==> config.mk <==
export PLATFORM = asap7
export DESIGN_NAME = regbank_arbiter_flat
export DESIGN_NICKNAME = d
export VERILOG_FILES = /design/src/rtl/regbank_arbiter_pkg.sv /design/src/rtl/regbank_arbiter_if.sv /design/src/rtl/regbank_arbiter_rr_arbiter.sv /design/src/rtl/regbank_arbiter.sv /design/src/flat_wrapper.sv
export SDC_FILE = /design/constraint.sdc
export NUM_CORES = 1
export LEC_CHECK = 0
export ABC_AREA = 1
export BUFFER_PORTS_ARGS = -buffer_cell BUFx2_ASAP7_75t_R
export CAP_MARGIN = 20
export CORE_MARGIN = 1.2
export CORE_UTILIZATION = 46
export CORNER = BC
export DETAILED_ROUTE_END_ITERATION = 10
export PLACE_DENSITY = 0.85
export SYNTH_ARGS = -nofsm -noshare
export SYNTH_HDL_FRONTEND = slang
export SYNTH_HIERARCHICAL = 1
export SYNTH_MINIMUM_KEEP_SIZE = 0
export SYNTH_SLANG_ARGS = --single-unit
==> constraint.sdc <==
# times in ps, capacitances in fF
create_clock -name clk -period 168 [get_ports clk]
set_input_delay 16.8 -clock clk [delete_from_list [all_inputs] [get_ports clk]]
set_output_delay 16.8 -clock clk [all_outputs]
set_load 10 [all_outputs]
==> src/rtl/regbank_arbiter_pkg.sv <==
// Shared constants and types for the register-bank arbiter: bank geometry,
// FSM state encoding and the latched request record.
package regbank_pkg;

    localparam int DATA_W   = 16;
    localparam int ADDR_W   = 4;
    localparam int NUM_REGS = 14;

    typedef enum logic [1:0] {
        IDLE  = 2'd0,
        ISSUE = 2'd1,
        WAIT  = 2'd2,
        RESP  = 2'd3
    } state_t;

    typedef struct packed {
        logic              write;
        logic [ADDR_W-1:0] addr;
        logic [DATA_W-1:0] wdata;
    } req_t;

    function automatic logic addr_legal(input logic [ADDR_W-1:0] addr);
        return addr < ADDR_W'(NUM_REGS);
    endfunction

endpackage

==> src/rtl/regbank_arbiter_if.sv <==
// Requester request/response channels plus the single bank access port.
// The arbiter takes the slave view; clients and the bank sit on the master view.
interface regbank_arbiter_if
    import regbank_pkg::*;
#(
    parameter int  NUM_REQ = 2,
    localparam int IDX_W   = (NUM_REQ > 1) ? $clog2(NUM_REQ) : 1
) ();

    logic [NUM_REQ-1:0]        req_valid;
    logic [NUM_REQ-1:0]        req_ready;
    logic [NUM_REQ-1:0]        req_write;
    logic [NUM_REQ*ADDR_W-1:0] req_addr;
    logic [NUM_REQ*DATA_W-1:0] req_wdata;
    logic [NUM_REQ-1:0]        rsp_valid;
    logic [NUM_REQ-1:0]        rsp_ready;
    logic [DATA_W-1:0]         rsp_rdata;
    logic                      rsp_err;
    logic [IDX_W-1:0]          grant_id;
    logic                      busy;
    logic                      bank_write_en;
    logic                      bank_read_en;
    logic [ADDR_W-1:0]         bank_addr;
    logic [DATA_W-1:0]         bank_data_in;
    logic [DATA_W-1:0]         bank_data_out;

    modport slave (
        input  req_valid, req_write, req_addr, req_wdata, rsp_ready, bank_data_out,
        output req_ready, rsp_valid, rsp_rdata, rsp_err, grant_id, busy,
               bank_write_en, bank_read_en, bank_addr, bank_data_in
    );

    modport master (
        output req_valid, req_write, req_addr, req_wdata, rsp_ready, bank_data_out,
        input  req_ready, rsp_valid, rsp_rdata, rsp_err, grant_id, busy,
               bank_write_en, bank_read_en, bank_addr, bank_data_in
    );

endinterface

==> src/rtl/regbank_arbiter_rr_arbiter.sv <==
// Combinational round-robin picker: first asserted request at or after the
// pointer wins. The pointer register is owned by the caller.
module rr_arbiter #(
    parameter int  NUM_REQ = 2,
    localparam int IDX_W   = (NUM_REQ > 1) ? $clog2(NUM_REQ) : 1
) (
    input  logic [NUM_REQ-1:0] i_req,
    input  logic [IDX_W-1:0]   i_ptr,
    output logic [NUM_REQ-1:0] o_grant_oh,
    output logic [IDX_W-1:0]   o_grant_idx,
    output logic               o_any_req
);

    logic             w_found;
    logic [IDX_W-1:0] w_idx;

    assign o_any_req = |i_req;

    always_comb begin
        o_grant_oh  = '0;
        o_grant_idx = '0;
        w_found     = 1'b0;
        w_idx       = '0;
        for (int k = 0; k < NUM_REQ; k++) begin
            w_idx = IDX_W'((int'(i_ptr) + k) % NUM_REQ);
            if (!w_found && i_req[w_idx]) begin
                w_found            = 1'b1;
                o_grant_oh[w_idx]  = 1'b1;
                o_grant_idx        = w_idx;
            end
        end
    end

endmodule

==> src/rtl/regbank_arbiter.sv <==
// Shares one register-bank port between NUM_REQ requesters with round-robin
// grant, a single transaction in flight, and error responses for bad addresses.
module regbank_arbiter
    import regbank_pkg::*;
#(
    parameter int  NUM_REQ  = 2,
    parameter int  READ_LAT = 1,
    localparam int IDX_W    = (NUM_REQ > 1) ? $clog2(NUM_REQ) : 1,
    localparam int CNT_W    = (READ_LAT > 1) ? $clog2(READ_LAT) : 1
) (
    input logic                clk,
    input logic                rst,
    regbank_arbiter_if.slave   bus
);

    state_t             r_state;
    logic [IDX_W-1:0]   r_rr_ptr;
    logic [IDX_W-1:0]   r_grant_id;
    logic [NUM_REQ-1:0] r_rsp_valid;
    req_t               r_req;
    logic [DATA_W-1:0]  r_rdata;
    logic               r_err;
    logic [CNT_W-1:0]   r_lat_cnt;

    logic [IDX_W-1:0]   w_grant_idx;
    logic [IDX_W-1:0]   w_rr_next;
    logic [NUM_REQ-1:0] w_grant_oh;
    logic [NUM_REQ-1:0] w_owner_oh;
    logic               w_any_req;
    logic               w_accept;
    logic               w_rsp_done;
    req_t               w_sel_req;
    logic [ADDR_W-1:0]  w_addr_arr  [NUM_REQ];
    logic [DATA_W-1:0]  w_wdata_arr [NUM_REQ];

    generate
        for (genvar gi = 0; gi < NUM_REQ; gi++) begin : g_unpack
            assign w_addr_arr[gi]  = bus.req_addr[gi*ADDR_W +: ADDR_W];
            assign w_wdata_arr[gi] = bus.req_wdata[gi*DATA_W +: DATA_W];
        end
    endgenerate

    rr_arbiter #(.NUM_REQ(NUM_REQ)) u_rr (
        .i_req       (bus.req_valid),
        .i_ptr       (r_rr_ptr),
        .o_grant_oh  (w_grant_oh),
        .o_grant_idx (w_grant_idx),
        .o_any_req   (w_any_req)
    );

    assign w_sel_req  = '{write: bus.req_write[w_grant_idx],
                          addr:  w_addr_arr[w_grant_idx],
                          wdata: w_wdata_arr[w_grant_idx]};
    assign w_rr_next  = (w_grant_idx == IDX_W'(NUM_REQ - 1)) ? '0 : w_grant_idx + IDX_W'(1);
    assign w_owner_oh = NUM_REQ'(1) << r_grant_id;
    assign w_accept   = (r_state == IDLE) && w_any_req;
    assign w_rsp_done = (r_state == RESP) && bus.rsp_ready[r_grant_id];

    assign bus.req_ready = w_accept ? w_grant_oh : '0;
    assign bus.rsp_valid = r_rsp_valid;
    assign bus.rsp_rdata = r_rdata;
    assign bus.rsp_err   = r_err;
    assign bus.grant_id  = r_grant_id;
    assign bus.busy      = (r_state != IDLE);

    // The bank only ever sees the latched request, and only for the ISSUE cycle.
    assign bus.bank_write_en = (r_state == ISSUE) &&  r_req.write;
    assign bus.bank_read_en  = (r_state == ISSUE) && !r_req.write;
    assign bus.bank_addr     = (r_state == ISSUE) ? r_req.addr  : '0;
    assign bus.bank_data_in  = (r_state == ISSUE) ? r_req.wdata : '0;

    always_ff @(posedge clk) begin
        if (!rst) begin
            r_state     <= IDLE;
            r_rr_ptr    <= '0;
            r_grant_id  <= '0;
            r_rsp_valid <= '0;
            r_req       <= '0;
            r_rdata     <= '0;
            r_err       <= 1'b0;
            r_lat_cnt   <= '0;
        end else begin
            case (r_state)
                IDLE: begin
                    if (w_accept) begin
                        r_req      <= w_sel_req;
                        r_grant_id <= w_grant_idx;
                        r_rr_ptr   <= w_rr_next;
                        r_rdata    <= '0;
                        if (addr_legal(w_sel_req.addr)) begin
                            r_err   <= 1'b0;
                            r_state <= ISSUE;
                        end else begin
                            r_err       <= 1'b1;
                            r_rsp_valid <= w_grant_oh;
                            r_state     <= RESP;
                        end
                    end
                end
                ISSUE: begin
                    r_lat_cnt <= '0;
                    if (r_req.write) begin
                        r_rsp_valid <= w_owner_oh;
                        r_state     <= RESP;
                    end else begin
                        r_state <= WAIT;
                    end
                end
                WAIT: begin
                    if (r_lat_cnt == CNT_W'(READ_LAT - 1)) begin
                        r_rdata     <= bus.bank_data_out;
                        r_rsp_valid <= w_owner_oh;
                        r_state     <= RESP;
                    end else begin
                        r_lat_cnt <= r_lat_cnt + CNT_W'(1);
                    end
                end
                RESP: begin
                    if (w_rsp_done) begin
                        r_rsp_valid <= '0;
                        r_rdata     <= '0;
                        r_err       <= 1'b0;
                        r_state     <= IDLE;
                    end
                end
                default: r_state <= IDLE;
            endcase
        end
    end

endmodule

==> src/flat_wrapper.sv <==
// flat-port wrapper written by rule: the top's interface ports become plain ports
module regbank_arbiter_flat import regbank_pkg::*;
#(
    parameter int  NUM_REQ  = 2,
    parameter int  READ_LAT = 1,
    localparam int IDX_W    = (NUM_REQ > 1) ? $clog2(NUM_REQ) : 1,
    localparam int CNT_W    = (READ_LAT > 1) ? $clog2(READ_LAT) : 1
)
  (clk, rst, bus_req_valid, bus_req_write, bus_req_addr, bus_req_wdata, bus_rsp_ready, bus_bank_data_out, bus_req_ready, bus_rsp_valid, bus_rsp_rdata, bus_rsp_err, bus_grant_id, bus_busy, bus_bank_write_en, bus_bank_read_en, bus_bank_addr, bus_bank_data_in);
  regbank_arbiter_if #(.NUM_REQ(NUM_REQ)) bus_i ();
  input logic clk;
  input logic rst;
  input wire logic [$bits(bus_i.req_valid)-1:0] bus_req_valid;
  input wire logic [$bits(bus_i.req_write)-1:0] bus_req_write;
  input wire logic [$bits(bus_i.req_addr)-1:0] bus_req_addr;
  input wire logic [$bits(bus_i.req_wdata)-1:0] bus_req_wdata;
  input wire logic [$bits(bus_i.rsp_ready)-1:0] bus_rsp_ready;
  input wire logic [$bits(bus_i.bank_data_out)-1:0] bus_bank_data_out;
  output wire logic [$bits(bus_i.req_ready)-1:0] bus_req_ready;
  output wire logic [$bits(bus_i.rsp_valid)-1:0] bus_rsp_valid;
  output wire logic [$bits(bus_i.rsp_rdata)-1:0] bus_rsp_rdata;
  output wire logic [$bits(bus_i.rsp_err)-1:0] bus_rsp_err;
  output wire logic [$bits(bus_i.grant_id)-1:0] bus_grant_id;
  output wire logic [$bits(bus_i.busy)-1:0] bus_busy;
  output wire logic [$bits(bus_i.bank_write_en)-1:0] bus_bank_write_en;
  output wire logic [$bits(bus_i.bank_read_en)-1:0] bus_bank_read_en;
  output wire logic [$bits(bus_i.bank_addr)-1:0] bus_bank_addr;
  output wire logic [$bits(bus_i.bank_data_in)-1:0] bus_bank_data_in;
  assign bus_i.req_valid = bus_req_valid;
  assign bus_i.req_write = bus_req_write;
  assign bus_i.req_addr = bus_req_addr;
  assign bus_i.req_wdata = bus_req_wdata;
  assign bus_i.rsp_ready = bus_rsp_ready;
  assign bus_i.bank_data_out = bus_bank_data_out;
  assign bus_req_ready = bus_i.req_ready;
  assign bus_rsp_valid = bus_i.rsp_valid;
  assign bus_rsp_rdata = bus_i.rsp_rdata;
  assign bus_rsp_err = bus_i.rsp_err;
  assign bus_grant_id = bus_i.grant_id;
  assign bus_busy = bus_i.busy;
  assign bus_bank_write_en = bus_i.bank_write_en;
  assign bus_bank_read_en = bus_i.bank_read_en;
  assign bus_bank_addr = bus_i.bank_addr;
  assign bus_bank_data_in = bus_i.bank_data_in;
  regbank_arbiter #(.NUM_REQ(NUM_REQ), .READ_LAT(READ_LAT)) u_core (.clk(clk), .rst(rst), .bus(bus_i));
endmodule
==> results.md, run 1 <==
* WL M4 at 94 µm
* CP top delay family: buffers and inverters
* CTS tree: built
* Flop2flop setup slack at -11 ps
* Crit path kind: flip-flop to output port
* Vias/cell at 6.01
* Status: finished, violations left
* Worst Skew at 4.64 ps
* Maximum fanout along the worst path at 6
* R2r startpoint: u_core/r_rr_ptr$_SDFFE_PN0P_
* Die area at 129 µm²
* Die Ht at 11.3 µm
* M2 WL at 360 µm
* Worst Setup SP: u_core/r_state[1]$_SDFFE_PN0P_
* F_max at 5110 MHz
* Worst skew pair latency at 42 ps
* DP HPWL at 681 µm
* Core ar. at 76.5 µm²
* Mapped Area at 36.8 µm²
* Clk Tree Root Cell: BUFx2
* Mean post-synth cell area at 0.119 µm²
* HP Class: input port to flip-flop
* Routed WL at 1150 µm
* Clock sinks at 44
* Worst Setup EP: bus_bank_addr[2]
* Arr. time, crit path at 179 ps
* Global placer's final weighted congestion at 0.531
* First-pass GRT wire length at 1640 µm
* M3 WL post-DR at 634 µm
* Critical Path, Cell by Cell: BUFx3 > NAND2x2 > BUFx6f > NOR2x2 > BUFx6f
* Final worst-path cycle share at 117%
* Final min period at 196 ps
* Tightest Pin Transition at 70.6 ps
* Critical path's slowest cell: DFFHQNx1
* Synth cell types at 22
* Most used cell, CP: BUFx6f
* Commonest register cell after synthesis: DFFHQNx1
* Final Setup Violations at 60
* Synth area leaders: DFFHQNx1 35%, NAND2x1 14%, AOI21x1 11%
* Post-DRT Antenna Nets at 0
* Finished Layout Cells at 603
* Width of the die at 11.3 µm
* Setup slack after layout at -27.8 ps
* Syn Nets at 374
* Asr flop ratio synth at 0%
* Total Routing Usage GR at 10.0%
* Max-Cap Viols at 0
* Worst path depth at 5
* Failing checks: setup timing
* Longest Clk Path Bufs at 2
* RSZ-0062 raised after global routing: yes
* I/O pin count at 109
* Synth area leader: DFFHQNx1
* Area Overhead vs Synth at 70.9%
* H-tree level count at 2
* Nets at 602
* DRC viols at 0
* Crit path launch type: flip-flop
* Port bufs at 108
* Proportion of netlist area held by the largest area contributor at 34.9%
* Share of cells above drive strength 1 at 60.1%
* Leak pwr at 42.9 nW
* CP max stage delay at 46 ps
* Fill cells at 340
* Num rows at 32
* Reg2Reg Capture Point: u_core/bus.rsp_valid[0]$_SDFFE_PN0P_
* Number of DRC markers in iteration 0 at 41
* Initial Utilization at 48.1%
* Critical path endpoint category: output port
* FF-to-FF path depth at 11
* Vias at 3,622
* Global route overflow at 0
* Yosys Warn Count at 34
* Post-Synthesis Cells at 310
* Max VDD drop at 5.90 mV
* Diodes inserted at 0
* Cts bufs inserted at 5
* Drt pass-1 iters at 3
* CP bufs+invs at 3
* Drt wl/cell at 1.91 µm
* Largest net degree at the start of global routing at 20
* Max-slew violation count at 0
* Vias in the first global route at 3,494
* Pre-CTS WS at -3.98 ps
* Relative slew slack at 77.9%
* Dpl cells at 489
* Power Dens Cells at 23,000 mW/mm²
* FF+latch count, synth at 44
* Seq/Total Area, Yosys at 34.9%
* Hold Violations, Final at 0
* Clock Pin Slew Worst Setup and Hold Paths at 32 ps
* Total Power at 0.00145 W
* CP Data Required Time at 151 ps
-- registers in the layout (all words and copies together) (netlist names) --
register and cells:
u_core/r_rr_ptr 1, u_core/bus.rsp_err 1, u_core/bus.rsp_valid 2, u_core/bus.grant_id 1, u_core/r_state 2, u_core/r_req 21, u_core/bus.rsp_rdata 16
-- power breakdown --
group,internal [W],switching (W)
clock network,0.0000639,0.000142
logic,0.000342,0.000409
registers,0.000455,0.0000358
-- cell families (layout without fill, tap and decap cells) --
logic type	Yosys count	after routing	share of synthesized area, %
simple gates	119	119	29.9
flops	44	44	34.9
compound gates	79	79	24.3
buf+inv	68	297	10.9
-- timing repair --
action                                  CTS  global route
cloned                                    4             5
endpoints found under the setup margin   32            65
hold endpoints to repair                 34            14
pin swaps                                23            23
hold buffers                             64            14
gates resized for setup                 123            46
setup buffers                            10             9
-- synthesized netlist by cell type (7+ instances only) --
| cell type | count |
|---|---|
| OA21x2 | 12 |
| AND3x1 | 15 |
| OAI21x1 | 7 |
| NAND2x1 | 57 |
| DFFHQNx1 | 44 |
| AOI22x1 | 10 |
| INVx1 | 46 |
| NOR2x1 | 36 |
| AO21x1 | 13 |
| BUFx2 | 11 |
| AOI21x1 | 35 |
-- tightest hold or removal path: stages --
cell and delay (ps):
BUFx2 10, BUFx2 12, NAND2x1 8, AOI21x1 7
-- area by class of cell --
class                      instances  area, µm²  share of cell area [%]
multi-input combinational        198       22.9                    36.4
tap                               64       1.87                    2.97
sequential                        44       12.8                    20.4
timing repair buffer             239       22.2                    35.3
clock inverter                     2      0.175                   0.278
inverter                          50       2.45                    3.89
clock buffer                       6      0.481                   0.765
-- how the worst min path moves through the flow --
stage | startpoint | to | slack [ps] | depth (start not counted)
final | bus_bank_data_out[12] | u_core/bus.rsp_rdata[12]$_SDFFE_PN0P_ | 0.5 | 4
after global placement | bus_req_wdata[22] | u_core/r_req[6]$_SDFFE_PN0P_ | 32 | 3
after detailed placement | bus_req_wdata[9] | u_core/r_req[9]$_SDFFE_PN0P_ | 32 | 3
after CTS | bus_bank_data_out[7] | u_core/bus.rsp_rdata[7]$_SDFFE_PN0P_ | 0.01 | 4
after floorplan | bus_req_wdata[16] | u_core/r_req[0]$_SDFFE_PN0P_ | 19 | 2
after global routing | bus_req_wdata[2] | u_core/r_req[2]$_SDFFE_PN0P_ | 0.006 | 3
-- metrics by stage --
| stage | util, % | instance area [µm²] | hold WS, ps | TNS, ps |
|---|---|---|---|---|
| after global routing | 82.2 | 62.9 | 0.00609 | -1200 |
| after global placement | 62.8 | 48.1 | 32.4 | -0.676 |
| after CTS | 76.7 | 58.7 | 0.0107 | -832 |
| final | 82.2 | 62.9 | 0.484 | -808 |
| after detailed placement | 62.8 | 48.1 | 32.5 | -9.17 |
| after floorplan | - | 37.4 | 19.1 | -85.4 |
-- placed cells by master (no fill, tap or decap), types with 10 or more instances in the layout --
cell type	synthesis	layout
BUFx2	11	166
BUFx6f	3	47
DFFHQNx1	44	44
NAND2x1	57	41
INVx1	46	40
AOI21x1	35	35
NOR2x2	1	28
BUFx3	3	24
NAND2x2	0	16
AO21x1	13	13
AND3x1	15	12
OA21x2	12	12
AOI22x1	10	10
-- per-layer routing --
metal / GRT usage [%] / share of wire (%) / vias to the layer above
M1: - / - / 1427
M2: 19.3 / 31 / 1902
M3: 22.3 / 55 / 220
M4: 2.46 / 8.1 / 73
M5: 4.43 / 5.5 / 0
M6: 0 / 0 / 0
M7: 0 / 0 / -
No activity file was read; power rests on OpenSTA's default activity.
==> run 2, diff against run 1 <==
--- a/config.mk
+++ b/config.mk
@@ -8,6 +8,7 @@
 export ABC_AREA = 1
 export BUFFER_PORTS_ARGS = -buffer_cell BUFx2_ASAP7_75t_R
 export CAP_MARGIN = 20
+export CORE_ASPECT_RATIO = 0.5
 export CORE_MARGIN = 1.2
 export CORE_UTILIZATION = 46
 export CORNER = BC
==> results.md, run 2 (synthesis gave the netlist of run 1 again) <==
* Status: finished, violations left
* Failing checks: hold timing, setup timing
* WHS at -0.327 ps
* Vias in the first global route at 3,473
* Critical path endpoint category: output port
* DP HPWL at 651 µm
* Commonest non-fill, non-tap cells in the layout: 156 x BUFx2, 44 x BUFx6f, 44 x DFFHQNx1
* DRC viols at 0
* Area Overhead vs Synth at 68.5%
* Final Setup Violations at 64
* Tightest Pin Transition at 55.7 ps
* Port bufs at 108
* Max VDD drop at 10.7 mV
* Num rows at 22
* Fill cells at 262
* Maximum fanout along the worst path at 10
* Largest register FFs at 21
* RSZ-0062 raised after global routing: yes
* M3 Track Usage GR at 20.4%
* Setup slack after layout at -30.9 ps
* Clk Tree Root Cell: BUFx4
* Power Dens Cells at 24,000 mW/mm²
* Global placer's final weighted congestion at 0.551
* Die Ht at 8.73 µm
* Vias at 3,743
* Final worst-path cycle share at 118%
* Nets at 597
* Max-slew violation count at 0
* Worst Skew at 2.07 ps
* Hold Violations, Final at 2
* I/O pin count at 109
* Crit path launch type: flip-flop
* Setup TNS at -925 ps
* Largest Register: u_core/r_req
* CP Data Required Time at 151 ps
* CTS tree: built
* Post-DRT Antenna Nets at 0
* H-tree level count at 2
* Share of cells above drive strength 1 at 60.5%
* Clock sinks at 44
* Routed WL at 1300 µm
* First-pass GRT wire length at 1670 µm
* Total Routing Usage GR at 9.79%
* M2 Usage GRT at 19.5%
* Global Route M4 Usage at 3.03%
* Max-Cap Viols at 0
* HP Class: input port to flip-flop
* Die area at 131 µm²
* Final min period at 199 ps
* Number of DRC markers in iteration 0 at 42
* GR peak layer: M3
* Clock Pin Slew Worst Setup and Hold Paths at 20 ps
* Vias/cell at 6.48
* Diodes inserted at 0
* Width of the die at 15.1 µm
* Initial Utilization at 49.3%
* F_max at 5030 MHz
* Worst skew pair latency at 43 ps
* Cts bufs inserted at 5
* Commonest non-fill, non-tap cell in the layout: BUFx2
* Largest net degree at the start of global routing at 17
* Core ar. at 74.7 µm²
* Longest Clk Path Bufs at 2
* Total Power at 0.00149 W
* Arr. time, crit path at 182 ps
* Crit path kind: flip-flop to output port
* Drt wl/cell at 2.25 µm
* Leak pwr at 43.3 nW
* Relative slew slack at 82.6%
* Global route overflow at 0
* Drt pass-1 iters at 6
==> run 2: area by class of cell <==
cell class | count | area, µm² | share of cell area [%]
Multi-Input combinational cell | 199 | 23.1 | 37.3
Sequential cell | 44 | 12.8 | 20.7
Timing Repair Buffer | 233 | 21.6 | 34.8
Clock buffer | 8 | 0.773 | 1.25
Tap cell | 44 | 1.28 | 2.07
Inverter | 50 | 2.45 | 3.95
==> run 2: per-layer routing <==
metal	vias to the layer above	wire, µm
M7	-	0
M3	294	664
M2	1936	417
M5	0	90
M4	94	129
M6	0	0
M1	1419	-
==> run 2: final timing paths <==
kind,start,to,slack [ps],cells after the start
setup / recovery,u_core/r_state[0]$_SDFFE_PN0P_,bus_bank_data_in[13],-31,6
hold / removal,bus_bank_data_out[1],u_core/bus.rsp_rdata[1]$_SDFFE_PN0P_,-0.3,4
setup reg to reg,u_core/r_state[1]$_SDFFE_PN0P_,u_core/bus.rsp_rdata[0]$_SDFFE_PN0P_,-18,10
hold reg to reg,u_core/r_req[17]$_SDFFE_PN0P_,u_core/r_req[17]$_SDFFE_PN0P_,41,1
==> run 2: power breakdown <==
group	switching (W)	internal, W	total, W
combinational	0.000425	0.000339	0.000763
sequential	0.0000340	0.000455	0.000489
clock	0.000134	0.000101	0.000236
total	0.000593	0.000895	0.00149
==> run 2: repair_timing <==
item	in CTS	in global routing
setup buffers	9	12
pin swaps	13	33
gates resized for setup	104	64
gates cloned	3	4
endpoints found under the hold margin	34	15
endpoints found under the setup margin	27	62
hold buffers	57	14
==> run 2: metrics by stage <==
| step | instance area [µm²] | utilization, % | cells | setup WS [ps] |
|---|---|---|---|---|
| final | 62.0 | 83.0 | 578 | -30.9 |
| after global routing | 62.0 | 83.0 | 578 | -33.8 |
| after CTS | 56.6 | 75.7 | 549 | -24.5 |
| after detailed placement | 47.6 | 63.6 | 472 | -2.37 |
| after global placement | 47.6 | 63.6 | 472 | 0.613 |
| after floorplan | 37.4 | - | 310 | -8.54 |
==> run 2: worst max-delay path, stage by stage, from the launching register on <==
cell and delay (ps):
DFFHQNx1 41, BUFx6f 16, INVx4 6, NAND2x2 16, BUFx12f 18, NOR2x1 14
BUFx6f 19
==> run 3, diff against run 2 <==
--- a/config.mk
+++ b/config.mk
@@ -19,3 +19,4 @@
 export SYNTH_HIERARCHICAL = 1
 export SYNTH_MINIMUM_KEEP_SIZE = 0
 export SYNTH_SLANG_ARGS = --single-unit
+export TNS_END_PERCENT = 10
==> constraint.sdc (replaced) <==
# times in ps, capacitances in fF
create_clock -name clk -period 180 [get_ports clk]
set_input_delay 18 -clock clk [delete_from_list [all_inputs] [get_ports clk]]
set_output_delay 18 -clock clk [all_outputs]
set_load 10 [all_outputs]
==> results.md, run 3 (synthesis gave the netlist of run 1 again) <==
* Nets at 560
* Global placer's final weighted congestion at 0.542
* Cts bufs inserted at 5
* Worst Skew at 2.51 ps
* Initial Utilization at 49.3%
* H-tree level count at 2
* Clock Pin Slew Worst Setup and Hold Paths at 20 ps
* Share of cells above drive strength 1 at 49.6%
* Number of DRC markers in iteration 0 at 24
* Flop2flop setup slack at -12 ps
* RSZ-0062 raised after global routing: yes
* Leak pwr at 36.6 nW
* Maximum fanout along the worst path at 8
* Hold Violations, Final at 0
* Routed WL at 1020 µm
* Clk pwr share at 18.7%
* Pint at 0.000769 W
* Final worst-path cycle share at 109%
* Num rows at 22
* Drt pass-1 iters at 4
* Combinational power share at 45.2%
* Worst Setup SP: u_core/r_state[1]$_SDFFE_PN0P_
* Commonest non-fill, non-tap cells in the layout: 147 x BUFx2, 55 x NAND2x1, 46 x INVx1
* FF-to-FF path depth at 9
* Commonest non-fill, non-tap cell in the layout: BUFx2
* Final min period at 196 ps
* Tightest Pin Transition at 76.5 ps
* CP Data Required Time at 162 ps
* Clk Tree Root Cell: BUFx4
* Worst Setup EP: bus_bank_data_in[4]
* Failing checks: setup timing
* Die area at 131 µm²
* Global route overflow at 0
* Max-slew violation count at 0
* Arr. time, crit path at 178 ps
* F_max at 5100 MHz
* Vias/cell at 6.25
* Setup slack after layout at -16.1 ps
* DP HPWL at 646 µm
* Longest Clk Path Bufs at 2
* Max-Cap Viols at 0
* Status: finished, violations left
* Setup TNS at -421 ps
* Vias at 3,373
* Crit path launch type: flip-flop
* Post-DRT Antenna Nets at 0
* HP Class: input port to flip-flop
* CTS tree: built
* Net Sw Frac at 38.8%
* DRC viols at 0
* Crit path kind: flip-flop to output port
* I/O pin count at 109
* Placed instance area at 46.5 µm²
* Reg2Reg Capture Point: u_core/bus.rsp_rdata[5]$_SDFFE_PN0P_
* Final Setup Violations at 40
* Total Routing Usage GR at 9.25%
* Width of the die at 15.1 µm
* Largest Register: u_core/r_req
* Power Dens Cells at 22,700 mW/mm²
* Finished Layout Cells at 540
* Seq pwr share at 36.1%
* NetSw at 0.000486 W
* Worst skew pair latency at 43 ps
* Design Area, Final at 55.3 µm²
* Drt wl/cell at 1.88 µm
* Core ar. at 74.7 µm²
* Critical path endpoint category: output port
* Port bufs at 108
* Largest net degree at the start of global routing at 31
* Dpl cells at 463
* Max VDD drop at 8.45 mV
* Die Ht at 8.73 µm
* Largest register FFs at 21
* Vias in the first global route at 3,357
* Clock sinks at 44
* First-pass GRT wire length at 1560 µm
* Area Overhead vs Synth at 50.3%
* Diodes inserted at 0
* R2r startpoint: u_core/r_state[0]$_SDFFE_PN0P_
* Relative slew slack at 76.1%
==> run 3: metal layers <==
metal,global-route usage (%),routed length [µm],vias to the layer above
M7,0,0,-
M6,0,0,0
M5,3.97,65,0
M4,2.80,87,79
M3,20.1,508,235
M2,17.9,353,1717
M1,-,-,1342
==> run 3: how the worst min path moves through the flow <==
stage | startpoint | end | slack [ps] | cells past startpoint
after floorplan | bus_req_wdata[16] | u_core/r_req[0]$_SDFFE_PN0P_ | 20 | 2
after global placement | bus_req_wdata[9] | u_core/r_req[9]$_SDFFE_PN0P_ | 34 | 3
after detailed placement | bus_req_wdata[27] | u_core/r_req[11]$_SDFFE_PN0P_ | 34 | 3
after CTS | rst | u_core/r_req[18]$_SDFFE_PN0P_ | 0.2 | 2
after global routing | bus_req_addr[4] | u_core/r_req[16]$_SDFFE_PN0P_ | 0.1 | 3
final | bus_bank_data_out[11] | u_core/bus.rsp_rdata[11]$_SDFFE_PN0P_ | 0.9 | 4
==> run 3: timing repair <==
item / CTS / global route
pin swaps: 3 / 2
hold buffers: 54 / 9
setup buffers: 4 / 3
resized for setup: 73 / 21
setup endpoints to repair: 25 / 60
hold endpoints to repair: 34 / 14
cloned: 1 / 0
==> run 3: cell type report <==
cell class / count / area [µm²]
clock buffer: 7 / 0.816
fill: 348 / 19.4
inverter: 50 / 2.27
multi-input combinational: 198 / 21.1
sequential: 44 / 12.8
tap: 44 / 1.28
timing repair buffer: 197 / 17.0
==> run 3: power by group through the flow <==
stage / Clock [W] / Sequential (W) / Combinational [W]
global route: 0.000248 / 0.000455 / 0.000588
detailed placement: 0 / 0.000463 / 0.000474
global placement: 0 / 0.000462 / 0.000474
CTS: 0.000234 / 0.000449 / 0.000537
floorplan: 0 / 0.000460 / 0.000379
finish: 0.000234 / 0.000453 / 0.000568
==> run 3: critical path: stages, from the launching register on <==
cell and delay, ps:
DFFHQNx1 40, BUFx3 18, NAND2x2 17, BUFx6f 23
NOR2x2 11, BUFx6f 17
==> run 3: through the flow <==
step	power (W)	utilization, %	setup slack (ps)	hold slack, ps
floorplan	0.000839	-	-0.830	20.3
global placement	0.000935	62.2	11.0	33.5
detailed placement	0.000937	62.2	8.90	33.8
CTS	0.00122	71.6	-13.2	0.225
global route	0.00129	74.1	-21.2	0.141
finish	0.00126	74.1	-16.1	0.855
